## src/rtl/matrix_row_drain.sv

```systemverilog
// matrix_row_drain: drains one PE row into a show-ahead result FIFO.
// MATRIX_DRAIN_CLEAR_EN: pulse pe_reset in CLEAR and while reset_n is low.
module matrix_row_drain #(
  parameter int N          = 4,
  parameter int W          = 16,
  parameter int FIFO_DEPTH = 4
) (
  input  logic         clk,
  input  logic         reset_n,
  input  logic         start,
  output logic         pe_read,
  output logic         pe_reset,
  output logic         pe_feed_zero,
  input  logic [W-1:0] pe_d_i,
  output logic [W-1:0] pe_r_d_o,
  output logic         m_valid,
  input  logic         m_ready,
  output logic [W-1:0] m_data,
  output logic         m_last,
  output logic         busy,
  output logic         done
);

  localparam int AW = $clog2(FIFO_DEPTH);
  localparam int CW = (N > 1) ? $clog2(N) : 1;

  typedef enum logic [1:0] {
    IDLE,
    DRAIN,
    CLEAR
  } state_t;

  state_t state;
  state_t state_nx;

  logic [CW-1:0]   cnt;
  logic [AW-1:0]   wr_ptr;
  logic [AW-1:0]   rd_ptr;
  logic [AW:0]     count;
  logic [W-1:0]    mem [FIFO_DEPTH];
  logic [FIFO_DEPTH-1:0] last_mem;

  logic full;
  logic push;
  logic pop;
  logic cap_last;

  assign full     = (count == (AW+1)'(FIFO_DEPTH));
  assign cap_last = (cnt == CW'(N - 1));
  assign push     = pe_read;
  assign m_valid  = reset_n && (count != '0);
  assign pop      = m_valid && m_ready;
  assign m_data   = mem[rd_ptr];
  assign m_last   = m_valid && last_mem[rd_ptr];
  assign pe_r_d_o = '0;

`ifdef MATRIX_DRAIN_CLEAR_EN
  assign pe_reset = !reset_n || (state == CLEAR);
`else
  assign pe_reset = 1'b0;
`endif

  always_ff @(posedge clk) begin
    if (!reset_n) begin
      state <= IDLE;
    end else begin
      state <= state_nx;
    end
  end

  always_comb begin
    state_nx = state;
    unique case (state)
      IDLE:    if (start) state_nx = DRAIN;
      DRAIN:   if (push && cap_last) state_nx = CLEAR;
      CLEAR:   state_nx = IDLE;
      default: state_nx = IDLE;
    endcase
  end

  // Read gating looks only at the registered count, never at m_ready.
  always_comb begin
    pe_read      = 1'b0;
    pe_feed_zero = 1'b0;
    busy         = 1'b0;
    done         = 1'b0;
    if (reset_n) begin
      unique case (state)
        IDLE: begin
        end
        DRAIN: begin
          pe_read      = !full;
          pe_feed_zero = 1'b1;
          busy         = 1'b1;
        end
        CLEAR: begin
          pe_feed_zero = 1'b1;
          busy         = 1'b1;
          done         = 1'b1;
        end
        default: begin
        end
      endcase
    end
  end

  always_ff @(posedge clk) begin
    if (!reset_n) begin
      cnt <= '0;
    end else if (push) begin
      cnt <= cap_last ? '0 : cnt + 1'b1;
    end
  end

  always_ff @(posedge clk) begin
    if (!reset_n) begin
      wr_ptr   <= '0;
      rd_ptr   <= '0;
      count    <= '0;
      mem      <= '{default: '0};
      last_mem <= '0;
    end else begin
      if (push) begin
        mem[wr_ptr]      <= pe_d_i;
        last_mem[wr_ptr] <= cap_last;
        wr_ptr           <= wr_ptr + 1'b1;
      end
      if (pop) begin
        rd_ptr <= rd_ptr + 1'b1;
      end
      unique case ({push, pop})
        2'b10:   count <= count + 1'b1;
        2'b01:   count <= count - 1'b1;
        default: count <= count;
      endcase
    end
  end

endmodule

```

## config.mk

```make
export PLATFORM = asap7
export DESIGN_NAME = matrix_row_drain
export DESIGN_NICKNAME = d
export VERILOG_FILES = /design/src/rtl/matrix_row_drain.sv
export SDC_FILE = /design/constraint.sdc
export NUM_CORES = 1
export LEC_CHECK = 0
export BUFFER_PORTS_ARGS = -buffer_cell BUFx2_ASAP7_75t_R
export CORE_MARGIN = 1.5
export CORE_UTILIZATION = 47
export CORNER = TC
export CTS_BUF_LIST = BUFx8_ASAP7_75t_R
export DETAILED_ROUTE_END_ITERATION = 8
export PLACE_DENSITY = 0.68
export SYNTH_ARGS = -nofsm -noshare
export SYNTH_HDL_FRONTEND = slang
export SYNTH_SLANG_ARGS = --single-unit
```

## constraint.sdc

```tcl
# times in ps, capacitances in fF
create_clock -name clk -period 320 [get_ports clk]
set_input_delay 64 -clock clk [delete_from_list [all_inputs] [get_ports clk]]
set_output_delay 64 -clock clk [all_outputs]
set_load 10 [all_outputs]
```

==> impl_metrics.json, run 1 <==
{
  "worst_slew_pin_slew_ps": 137,
  "cts_max_level": 3,
  "r2r-start": "count[0]",
  "setup_viol_count_final": 13,
  "worst_hold_slack_ps": 35.0,
  "arrival_ps": 262,
  "core_region_area_sq_um": 118,
  "synth_comb_area_leader": "compound AO/OA/AOI/OAI gates",
  "total_of_fill_cells_in_the_finished_design": 637,
  "drt_iter0_markers": 132,
  "max_cap_viol_count": 0,
  "critical_path_class": "reg2out",
  "critical_path.reg2reg.endpoint": "mem[13]",
  "postSynthCellCount": 447,
  "pin_count_of_the_biggest_net_entering_global_routing": 80,
  "cts_sinks": 79,
  "outcome": "finished, violations left",
  "clock_path_buffers": 2,
  "whs_endpoint": "mem[1]",
  "grt_remaining_overflow": 0,
  "wire_length_of_the_first_global_routing_pass_um": 1820,
  "min_tclk_post_route_ps": 326,
  "synth_largest_area_cell": "DFFHQNx1_ASAP7_75t_R",
  "postRouteAntennaNets": 0,
  "synth_compound_gate_area_share_pct": 26.8,
  "synthSimpleGateAreaFrac_pct": 18.6,
  "post_synth_most_frequent_cells": "DFFHQNx1_ASAP7_75t_R, OA211x2_ASAP7_75t_R, AO21x1_ASAP7_75t_R",
  "fin_tns_setup_ps": -60.8,
  "timing.final.crit_share_pct": 102,
  "hold_path.class": "in2reg",
  "floorplan.rows": 40,
  "drt-total-wl_um": 1140,
  "final.setup.worst_slack_ps": -6.41,
  "worst_setup_hold_path_clk_slew_ps": 17,
  "worstSetupStartpointType": "flip-flop",
  "count_of_placed_standard_cells_in_the_final_layout_fillers_left_out": 571,
  "synth_seq_cells": 79,
  "busiest_layer": "M2",
  "total_number_of_vias": 3974,
  "powerDensity_nw_per_um2": 10100,
  "drt_pass1_iterations": 4,
  "cts_made_buffers": 9,
  "area_growth_pct": 14.3,
  "violations": "negative setup slack",
  "report.final.slew_viol_count": 0,
  "grt.total_usage_pct": 7.18,
  "ant_diodes": 0,
  "synth-async-reset-ratio_pct": 0,
  "grt_setup_unrepaired": "yes",
  "drc_violations_left": 0,
  "wl_m2_um": 442,
  "maxClockFrequency_ghz": 3.06,
  "post_synth_main_area_contributors": "DFFHQNx1_ASAP7_75t_R, OA211x2_ASAP7_75t_R, AO21x1_ASAP7_75t_R",
  "tritoncts": "done",
  "synth_cell_type_count": 32,
  "place_congestion": 0.511,
  "synth_warnings": 1,
  "die_h_um": 14,
  "hold-path-cell-count": 2,
  "fraction_of_layout_cells_with_a_size_suffix_above_1_pct": 37.9,
  "worst-endpoint-required_ps": 256,
  "design_power_total_w": 0.000658,
  "detailroute.wirelength.m4_um": 99,
  "global_route.usage.m3_pct": 14.2,
  "worstSetupEndpointType": "output pin",
  "post_synth_instance_area_sq_um": 56.9,
  "grt.m4_usage_pct": 2.28,
  "floorplan.die_area_sq_um": 196,
  "yosys_most_used_dff": "DFFHQNx1_ASAP7_75t_R",
  "hold_viol_final": 0,
  "power.ir.vdd_worst_mv": 5.80,
  "groute.layer.m2.usage_pct": 15.8,
  "grt_pass1_vias": 3767,
  "hp-start": "pe_d_i[1]",
  "detail_route.wl_per_cell_um": 2.00,
  "synth_top_area_share_pct": 40.5,
  "yosys.area_share.xor_xnor_pct": 1.69,
  "place_inst": 544,
  "clock_latency_ps": 54,
  "max-slew-margin-rel_pct": 57.3,
  "floorplan.initialDensity_pct": 48.0,
  "post-synth-top-count-cell": "DFFHQNx1_ASAP7_75t_R",
  "worst-path-max-fanout": 7,
  "dpl.hpwl_um": 682,
  "clock_skew_ps": 2.74,
  "io_buffers": 41,
  "cts.root.buffer_cell": "BUFx8_ASAP7_75t_R",
  "m3WireLength_um": 549,
  "leakage_nw": 69.9,
  "viasPerCell": 6.96,
  "final_net_count": 506,
  "worstRegToRegCells": 7,
  "chipWidth_um": 14,
  "top_level_ports": 59,
  "proportion_of_synthesized_chip_area_in_sequential_cells_pct": 40.5,
  "synth.avg_cell_area_sq_um": 0.127,
  "worst-r2r-setup-slack_ps": 44,
  "post_synth_fa_ha_maj_area_fraction_pct": 0
}
[area by class of cell]
cell class	count	area, sq um	share of cell area (%)
multi-input cells	268	26.8	41.3
flip-flops and latches	79	23.1	35.4
repair buffers	67	7.71	11.9
well taps	80	2.33	3.59
inverters	44	2.04	3.14
clock buffers	11	1.92	2.96
tie cells	17	0.744	1.14
clock inverters	5	0.379	0.583
[layout by cell type, fill, tap and decap left out, drive strengths merged, types with 2 or more instances in the layout]
cell type	n
NAND2	54
OR3	4
TIELO	17
AOI21	2
OA211	67
AO21	67
OAI21	3
NAND3	2
NOR2	19
OA21	3
XNOR2	5
BUF	78
INV	49
DFFHQN	79
AND2	10
AND3	24
[worst max-delay path by stage]
stage | start | to | slack, ps | cells past startpoint
global route | rd_ptr[0] | m_data[9] | -14 | 6
global placement | rd_ptr[1] | m_data[15] | 28 | 4
finish | rd_ptr[0] | m_data[11] | -6 | 6
floorplan | reset_n | pe_feed_zero | 16 | 5
CTS | rd_ptr[0] | m_data[9] | -7 | 6
detailed placement | rd_ptr[1] | m_data[9] | 26 | 4
[through the flow]
step                      util, %  worst slack, ps  cell area (sq um)
final                        54.9            -6.41               65.0
after detailed placement     50.2             26.0               59.4
after CTS                    54.5            -7.19               64.5
after global routing         54.9            -14.3               65.0
after global placement       50.2             27.6               59.4
after floorplan                 -             16.5               57.6
[where the power goes]
group	switching [W]	leakage [nW]	internal, W	total (W)
sequential	0.00000463	17.4	0.000304	0.000309
combinational	0.0000709	49.4	0.0000474	0.000118
clock	0.000108	3.04	0.000123	0.000231
total	0.000184	69.9	0.000474	0.000658
[repair_timing]
| item | 4_1_cts | 5_1_grt |
|---|---|---|
| gates cloned | 3 | 0 |
| setup buffers | 6 | 2 |
| pin swaps | 0 | 3 |
| endpoints found under the setup margin | 18 | 18 |
| hold buffers | 0 | 0 |
| hold endpoints to repair | 0 | 0 |
| gates resized for setup | 60 | 8 |
[registers in the layout (all words and copies together) (netlist names)]
register / count
rd_ptr: 2
count: 3
wr_ptr: 2
mem: 64
state: 2
cnt: 2
last_mem: 4
[routing by layer]
layer | part of all wire [%] | vias to the layer above
M7 | 0 | -
M6 | 0 | 0
M5 | 4.5 | 0
M4 | 8.7 | 46
M3 | 48 | 232
M2 | 39 | 2140
M1 | - | 1556
[kinds of logic (layout without fill, tap and decap cells)]
group	after synthesis	after routing
flip-flops	79	79
other	1	17
XOR/XNOR	6	6
AO/OA/AOI/OAI	145	145
buffers and inverters	99	127
AND/OR/NAND/NOR	117	117
[critical path, cell delays in order, from the launching register on]
cell                  delay (ps)
DFFHQNx2_ASAP7_75t_R          62
BUFx6f_ASAP7_75t_R            26
BUFx16f_ASAP7_75t_R           23
NAND2x1_ASAP7_75t_R            9
OA211x2_ASAP7_75t_R           35
AO21x1_ASAP7_75t_R            26
BUFx6f_ASAP7_75t_R            24
Note: power is estimated with default switching activity, not from simulation.
==> inputs of run 2 (changes only) <==
- PLACE_DENSITY: 0.68 -> 0.7
- clock period: 320 -> 290 ps (I/O delays scaled with it)
==> run 2 against run 1 <==
The flow still finishes with violations (negative setup slack); combinational power rose by 13%; critical path type unchanged; register-to-register slack got worse by 21 ps; clock skew fell by 0.14 ps; global-route usage fell by 0.057 points; setup slack got worse by 21 ps; total power rose by 7.8%; non-clock buffer count rose by 7; critical path depth did not move; worst hold slack got worse by 4.5 ps.
==> impl_metrics.json, run 2 (synthesis gave the netlist of run 1 again) <==
{
  "power.ir.vdd_worst_mv": 5.36,
  "crit_buf_inv": 3,
  "total_of_fill_cells_in_the_finished_design": 618,
  "floorplan.initialDensity_pct": 48.0,
  "top_level_ports": 59,
  "drc_violations_left": 0,
  "worst_slew_pin_slew_ps": 94.4,
  "grt_setup_unrepaired": "yes",
  "worst_hold_slack_ps": 30.5,
  "worstSetupStartpointType": "flip-flop",
  "clock_skew_ps": 2.61,
  "tritoncts": "done",
  "place_inst": 553,
  "biggestRegsByFlops": "mem (64), last_mem (4), count (3)",
  "worstPathCellList": "BUFx6f > BUFx10 > NAND2x1 > OA211x2 > OA21x2 > BUFx6f",
  "max-slew-margin-rel_pct": 70.5,
  "postRouteAntennaNets": 0,
  "count_of_placed_standard_cells_in_the_final_layout_fillers_left_out": 578,
  "detail_route.wl_per_cell_um": 1.95,
  "clock_latency_ps": 54,
  "final.setup.worst_slack_ps": -27.9,
  "place_congestion": 0.509,
  "viasPerCell": 6.87,
  "final_core_utilization_pct": 55.5,
  "setup_viol_count_final": 17,
  "grt_remaining_overflow": 0,
  "die_h_um": 14,
  "cts.root.buffer_cell": "BUFx8_ASAP7_75t_R",
  "cts_max_level": 3,
  "drt-total-wl_um": 1130,
  "core_region_area_sq_um": 118,
  "powerDensity_nw_per_um2": 10800,
  "outcome": "finished, violations left",
  "critical_path_class": "reg2out",
  "min_tclk_post_route_ps": 318,
  "post_dp_cell_area_sq_um": 60.3,
  "hold_viol_final": 0,
  "grt.total_usage_pct": 7.13,
  "cts_hold_buffers": 0,
  "path_common_cell": "BUFx6f_ASAP7_75t_R",
  "critical-path-max-stage-delay_ps": 57,
  "wire_length_of_the_first_global_routing_pass_um": 1810,
  "worstSetupEndpointType": "output pin",
  "timing.final.crit_share_pct": 110,
  "drt_iter0_markers": 79,
  "total_number_of_vias": 3971,
  "drt_pass1_iterations": 4,
  "cts_sinks": 79,
  "registers.top_by_ff_count": "mem",
  "design_area_sq_um": 65.7,
  "worst_setup_hold_path_clk_slew_ps": 16,
  "grt_pass1_vias": 3645,
  "worst-endpoint-required_ps": 232,
  "worst-path-max-fanout": 7,
  "cts_made_buffers": 9,
  "max_cap_viol_count": 0,
  "report.final.slew_viol_count": 0,
  "hold_path.class": "in2reg",
  "dpl.hpwl_um": 722,
  "fraction_of_layout_cells_with_a_size_suffix_above_1_pct": 38.8,
  "clock_path_buffers": 2,
  "most_frequent_standard_cell_in_the_layout_excluding_fill_and_tap_cells": "DFFHQNx1_ASAP7_75t_R",
  "critical-path-top-delay-family": "buffers and inverters",
  "cp_slowest_cell": "DFFHQNx2_ASAP7_75t_R",
  "largest_register_ffs": 64,
  "area_growth_pct": 15.5,
  "maxClockFrequency_ghz": 3.15,
  "violations": "negative setup slack",
  "mostFrequentLayoutCells": "DFFHQNx1_ASAP7_75t_R, OA211x2_ASAP7_75t_R, AO21x1_ASAP7_75t_R",
  "floorplan.rows": 40,
  "pin_count_of_the_biggest_net_entering_global_routing": 80,
  "arrival_ps": 260,
  "chipWidth_um": 14,
  "final_net_count": 513,
  "floorplan.die_area_sq_um": 196,
  "ant_diodes": 0,
  "io_buffers": 41,
  "leakage_nw": 71.0,
  "design_power_total_w": 0.000709
}
-- run 2: cell count changes in the layout (fill, tap and decap cells not counted), sizes merged --
cell | previous run | this run
BUF | 78 | 84
INV | 49 | 50
-- run 2: area by class of cell --
class	count	area, sq um	share of cell area [%]
multi-input cells	268	27.1	41.2
flip-flops and latches	79	23.1	35.1
repair buffers	74	8.37	12.7
well taps	80	2.33	3.55
inverters	44	2.03	3.08
clock buffers	10	1.75	2.66
tie cells	17	0.744	1.13
clock inverters	6	0.350	0.533
-- run 2: what timing repair did --
action,CTS,global route
gates cloned,3,2
setup endpoints to repair,19,20
setup buffers,2,2
resized for setup,64,11
-- run 2: worst reg2reg max path: stages, from the launching register on --
cell and delay (ps):
DFFHQNx1_ASAP7_75t_R 58, AND2x4_ASAP7_75t_R 25, AO211x2_ASAP7_75t_R 37, OR3x1_ASAP7_75t_R 54, BUFx3_ASAP7_75t_R 38, AND3x1_ASAP7_75t_R 25, AO21x2_ASAP7_75t_R 17
-- run 2: final timing paths --
check                  from        end  slack [ps]  cells past startpoint
setup / recovery  rd_ptr[0]     m_last         -28                      6
hold / removal    pe_d_i[2]     mem[2]          30                      2
setup reg to reg   count[1]    mem[13]          23                      6
hold reg to reg   wr_ptr[1]  wr_ptr[1]          74                      2
-- run 2: power by group --
group | switching, W | total (W) | internal, W
Clock | 0.000113 | 0.000235 | 0.000122
Sequential | 0.00000473 | 0.000341 | 0.000336
Combinational | 0.0000792 | 0.000133 | 0.0000538
Total | 0.000197 | 0.000709 | 0.000513
-- run 2: metal layers --
layer	global-route usage (%)	wire, um	vias up	part of all wire [%]
M6	0	0	0	0
M7	0	0	-	0
M3	13.0	519	228	46
M4	3.08	106	40	9.4
M1	-	-	1570	-
M2	16.6	457	2133	40
M5	2.36	45	0	4.0
-- run 2: stage by stage --
stage,worst slack [ps],setup TNS [ps]
2_1_floorplan,5.71,0
3_3_place_gp,11.6,0
3_5_place_dp,7.48,0
4_1_cts,-27.6,-431
5_1_grt,-34.2,-550
6_report,-27.9,-435
==> inputs of run 3 (changes only) <==
- CORE_ASPECT_RATIO: unset -> 1.25
==> run 3 against run 2 <==
The run still ends with negative setup slack unresolved; clock skew rose by 0.26 ps; sequential power barely moved; total power up 0.51%; clock power increased by 3%; register-to-register slack got worse by 2 ps; combinational power barely moved; sequential share of layout area increased by 0.35 points; setup slack lost 2.2 ps; design area is 0.98% lower; count of clock-buffer cells in the layout shrank 1; highest routed layer unchanged.
==> impl_metrics.json, run 3 (synthesis gave the netlist of run 1 again) <==
{
  "outcome": "finished, violations left",
  "violations": "negative setup slack",
  "timing.final.crit_share_pct": 110,
  "setup_viol_count_final": 17,
  "drt-total-wl_um": 1150,
  "m3WireLength_um": 582,
  "critical_path_class": "reg2out",
  "grt_pass1_vias": 3662,
  "grt_setup_unrepaired": "yes",
  "topRoutingLayerUsed": "M5",
  "max_cap_viol_count": 0,
  "powerDensity_nw_per_um2": 11000,
  "wl_m2_um": 432,
  "drc_violations_left": 0,
  "floorplan.die_area_sq_um": 196,
  "core_region_area_sq_um": 119,
  "power.ir.vdd_worst_mv": 3.24,
  "clock_skew_ps": 2.87,
  "wire_length_of_the_first_global_routing_pass_um": 1790,
  "detail_route.wl_per_cell_um": 1.97,
  "cts_hold_buffers": 0,
  "r2r-start": "count[0]",
  "final_core_utilization_pct": 54.8,
  "worstRegToRegCells": 7,
  "registers.top_by_ff_count": "mem",
  "biggestRegsByFlops": "mem (64), last_mem (4), count (3)",
  "drt_iter0_markers": 114,
  "ant_diodes": 0,
  "cts_made_buffers": 9,
  "cts.root.buffer_cell": "BUFx8_ASAP7_75t_R",
  "hold_viol_final": 0,
  "worst_hold_slack_ps": 29.7,
  "pin_count_of_the_biggest_net_entering_global_routing": 80,
  "worst-path-max-fanout": 9,
  "floorplan.initialDensity_pct": 47.9,
  "cts_sinks": 79,
  "chipWidth_um": 12.8,
  "floorplan.rows": 45,
  "worst_setup_path_startpoint": "rd_ptr[0]",
  "arrival_ps": 262,
  "detailroute.wirelength.m4_um": 101,
  "fin_tns_setup_ps": -469,
  "total_number_of_vias": 4000,
  "critical-path-max-stage-delay_ps": 62,
  "crit_end": "m_data[1]",
  "top_level_ports": 59,
  "most_frequent_standard_cell_in_the_layout_excluding_fill_and_tap_cells": "DFFHQNx1_ASAP7_75t_R",
  "worst-endpoint-required_ps": 232,
  "place_congestion": 0.527,
  "path_common_cell": "BUFx6f_ASAP7_75t_R",
  "mostFrequentLayoutCells": "DFFHQNx1_ASAP7_75t_R, OA211x2_ASAP7_75t_R, AO21x1_ASAP7_75t_R",
  "worstSetupEndpointType": "output pin",
  "register_area_sq_um": 23.1,
  "area_growth_pct": 14.4,
  "final_net_count": 509,
  "die_h_um": 15.3,
  "clock_path_buffers": 2,
  "fraction_of_layout_cells_with_a_size_suffix_above_1_pct": 37.9,
  "cp_slowest_cell": "DFFHQNx2_ASAP7_75t_R",
  "total_of_fill_cells_in_the_finished_design": 670,
  "critical_path.reg2reg.endpoint": "mem[41]",
  "cts_max_level": 3,
  "design_power_total_w": 0.000713,
  "hold_path.class": "in2reg",
  "maxClockFrequency_ghz": 3.12,
  "largest_register_ffs": 64,
  "worst-r2r-setup-slack_ps": 21,
  "postRouteAntennaNets": 0,
  "report.final.slew_viol_count": 0,
  "leakage_nw": 68.9,
  "viasPerCell": 6.85,
  "hp-start": "pe_d_i[1]",
  "drt_pass1_iterations": 4,
  "worst_setup_hold_path_clk_slew_ps": 18,
  "worst_slew_pin_slew_ps": 92.0,
  "clock_latency_ps": 54,
  "worstSetupStartpointType": "flip-flop",
  "io_buffers": 41,
  "grt_remaining_overflow": 0,
  "min_tclk_post_route_ps": 320,
  "tritoncts": "done",
  "grt.total_usage_pct": 7.11,
  "multi_input_comb_area_sq_um": 26.8,
  "dpl.hpwl_um": 721,
  "final.setup.worst_slack_ps": -30.1,
  "worstPathCellList": "BUFx6f > BUFx12f > NAND2x1 > OA211x2 > AO21x1 > BUFx6f",
  "max-slew-margin-rel_pct": 71.3
}
## run 3: stage by stage
step / instances / cell area, sq um / setup WS [ps]
after detailed placement: 559 / 60.2 / 15.8
after floorplan: 463 / 57.6 / 5.71
final: 584 / 65.1 / -30.1
after global placement: 559 / 60.2 / 15.4
after CTS: 583 / 64.7 / -28.4
after global routing: 584 / 65.1 / -36.2
## run 3: area by class of cell
type                       instances  area share [%]
inverter                          44            3.09
clock buffer                       9            2.42
tie                               17            1.14
sequential                        79            35.4
tap                               90            4.03
timing repair buffer              70            11.8
clock inverter                     7           0.896
multi-input combinational        268            41.2
## run 3: timing repair
action	4_1_cts	5_1_grt
setup buffers	4	1
pin swaps	1	1
resized for setup	59	8
endpoints found under the setup margin	18	21
cloned	4	0
hold endpoints to repair	0	0
## run 3: worst max-delay path: cells and delay by family, from the launching register on
family / cells / cell delay [ps]
DFF: 1 / 62
buffers and inverters: 3 / 71
and+or+nand+nor: 1 / 9
AOI/OAI and AO/OA: 2 / 60
## run 3: report_power, final
part	internal (W)	switching, W
sequential	0.000335	0.00000479
combinational	0.0000517	0.0000783
clock	0.000117	0.000126
total	0.000504	0.000209
## run 3: how the worst min path moves through the flow
stage	cells after the start	end	slack, ps
global route	2	mem[3]	28
global placement	2	wr_ptr[1]	71
finish	2	mem[1]	30
CTS	2	mem[0]	29
detailed placement	2	wr_ptr[1]	74
floorplan	1	mem[0]	66
## run 3: per-layer routing
layer  vias up  global-route usage (%)
M7           -                       0
M6           0                       0
M5           0                    2.10
M4          43                    2.20
M3         237                    15.0
M2        2158                    15.1
M1        1562                       -
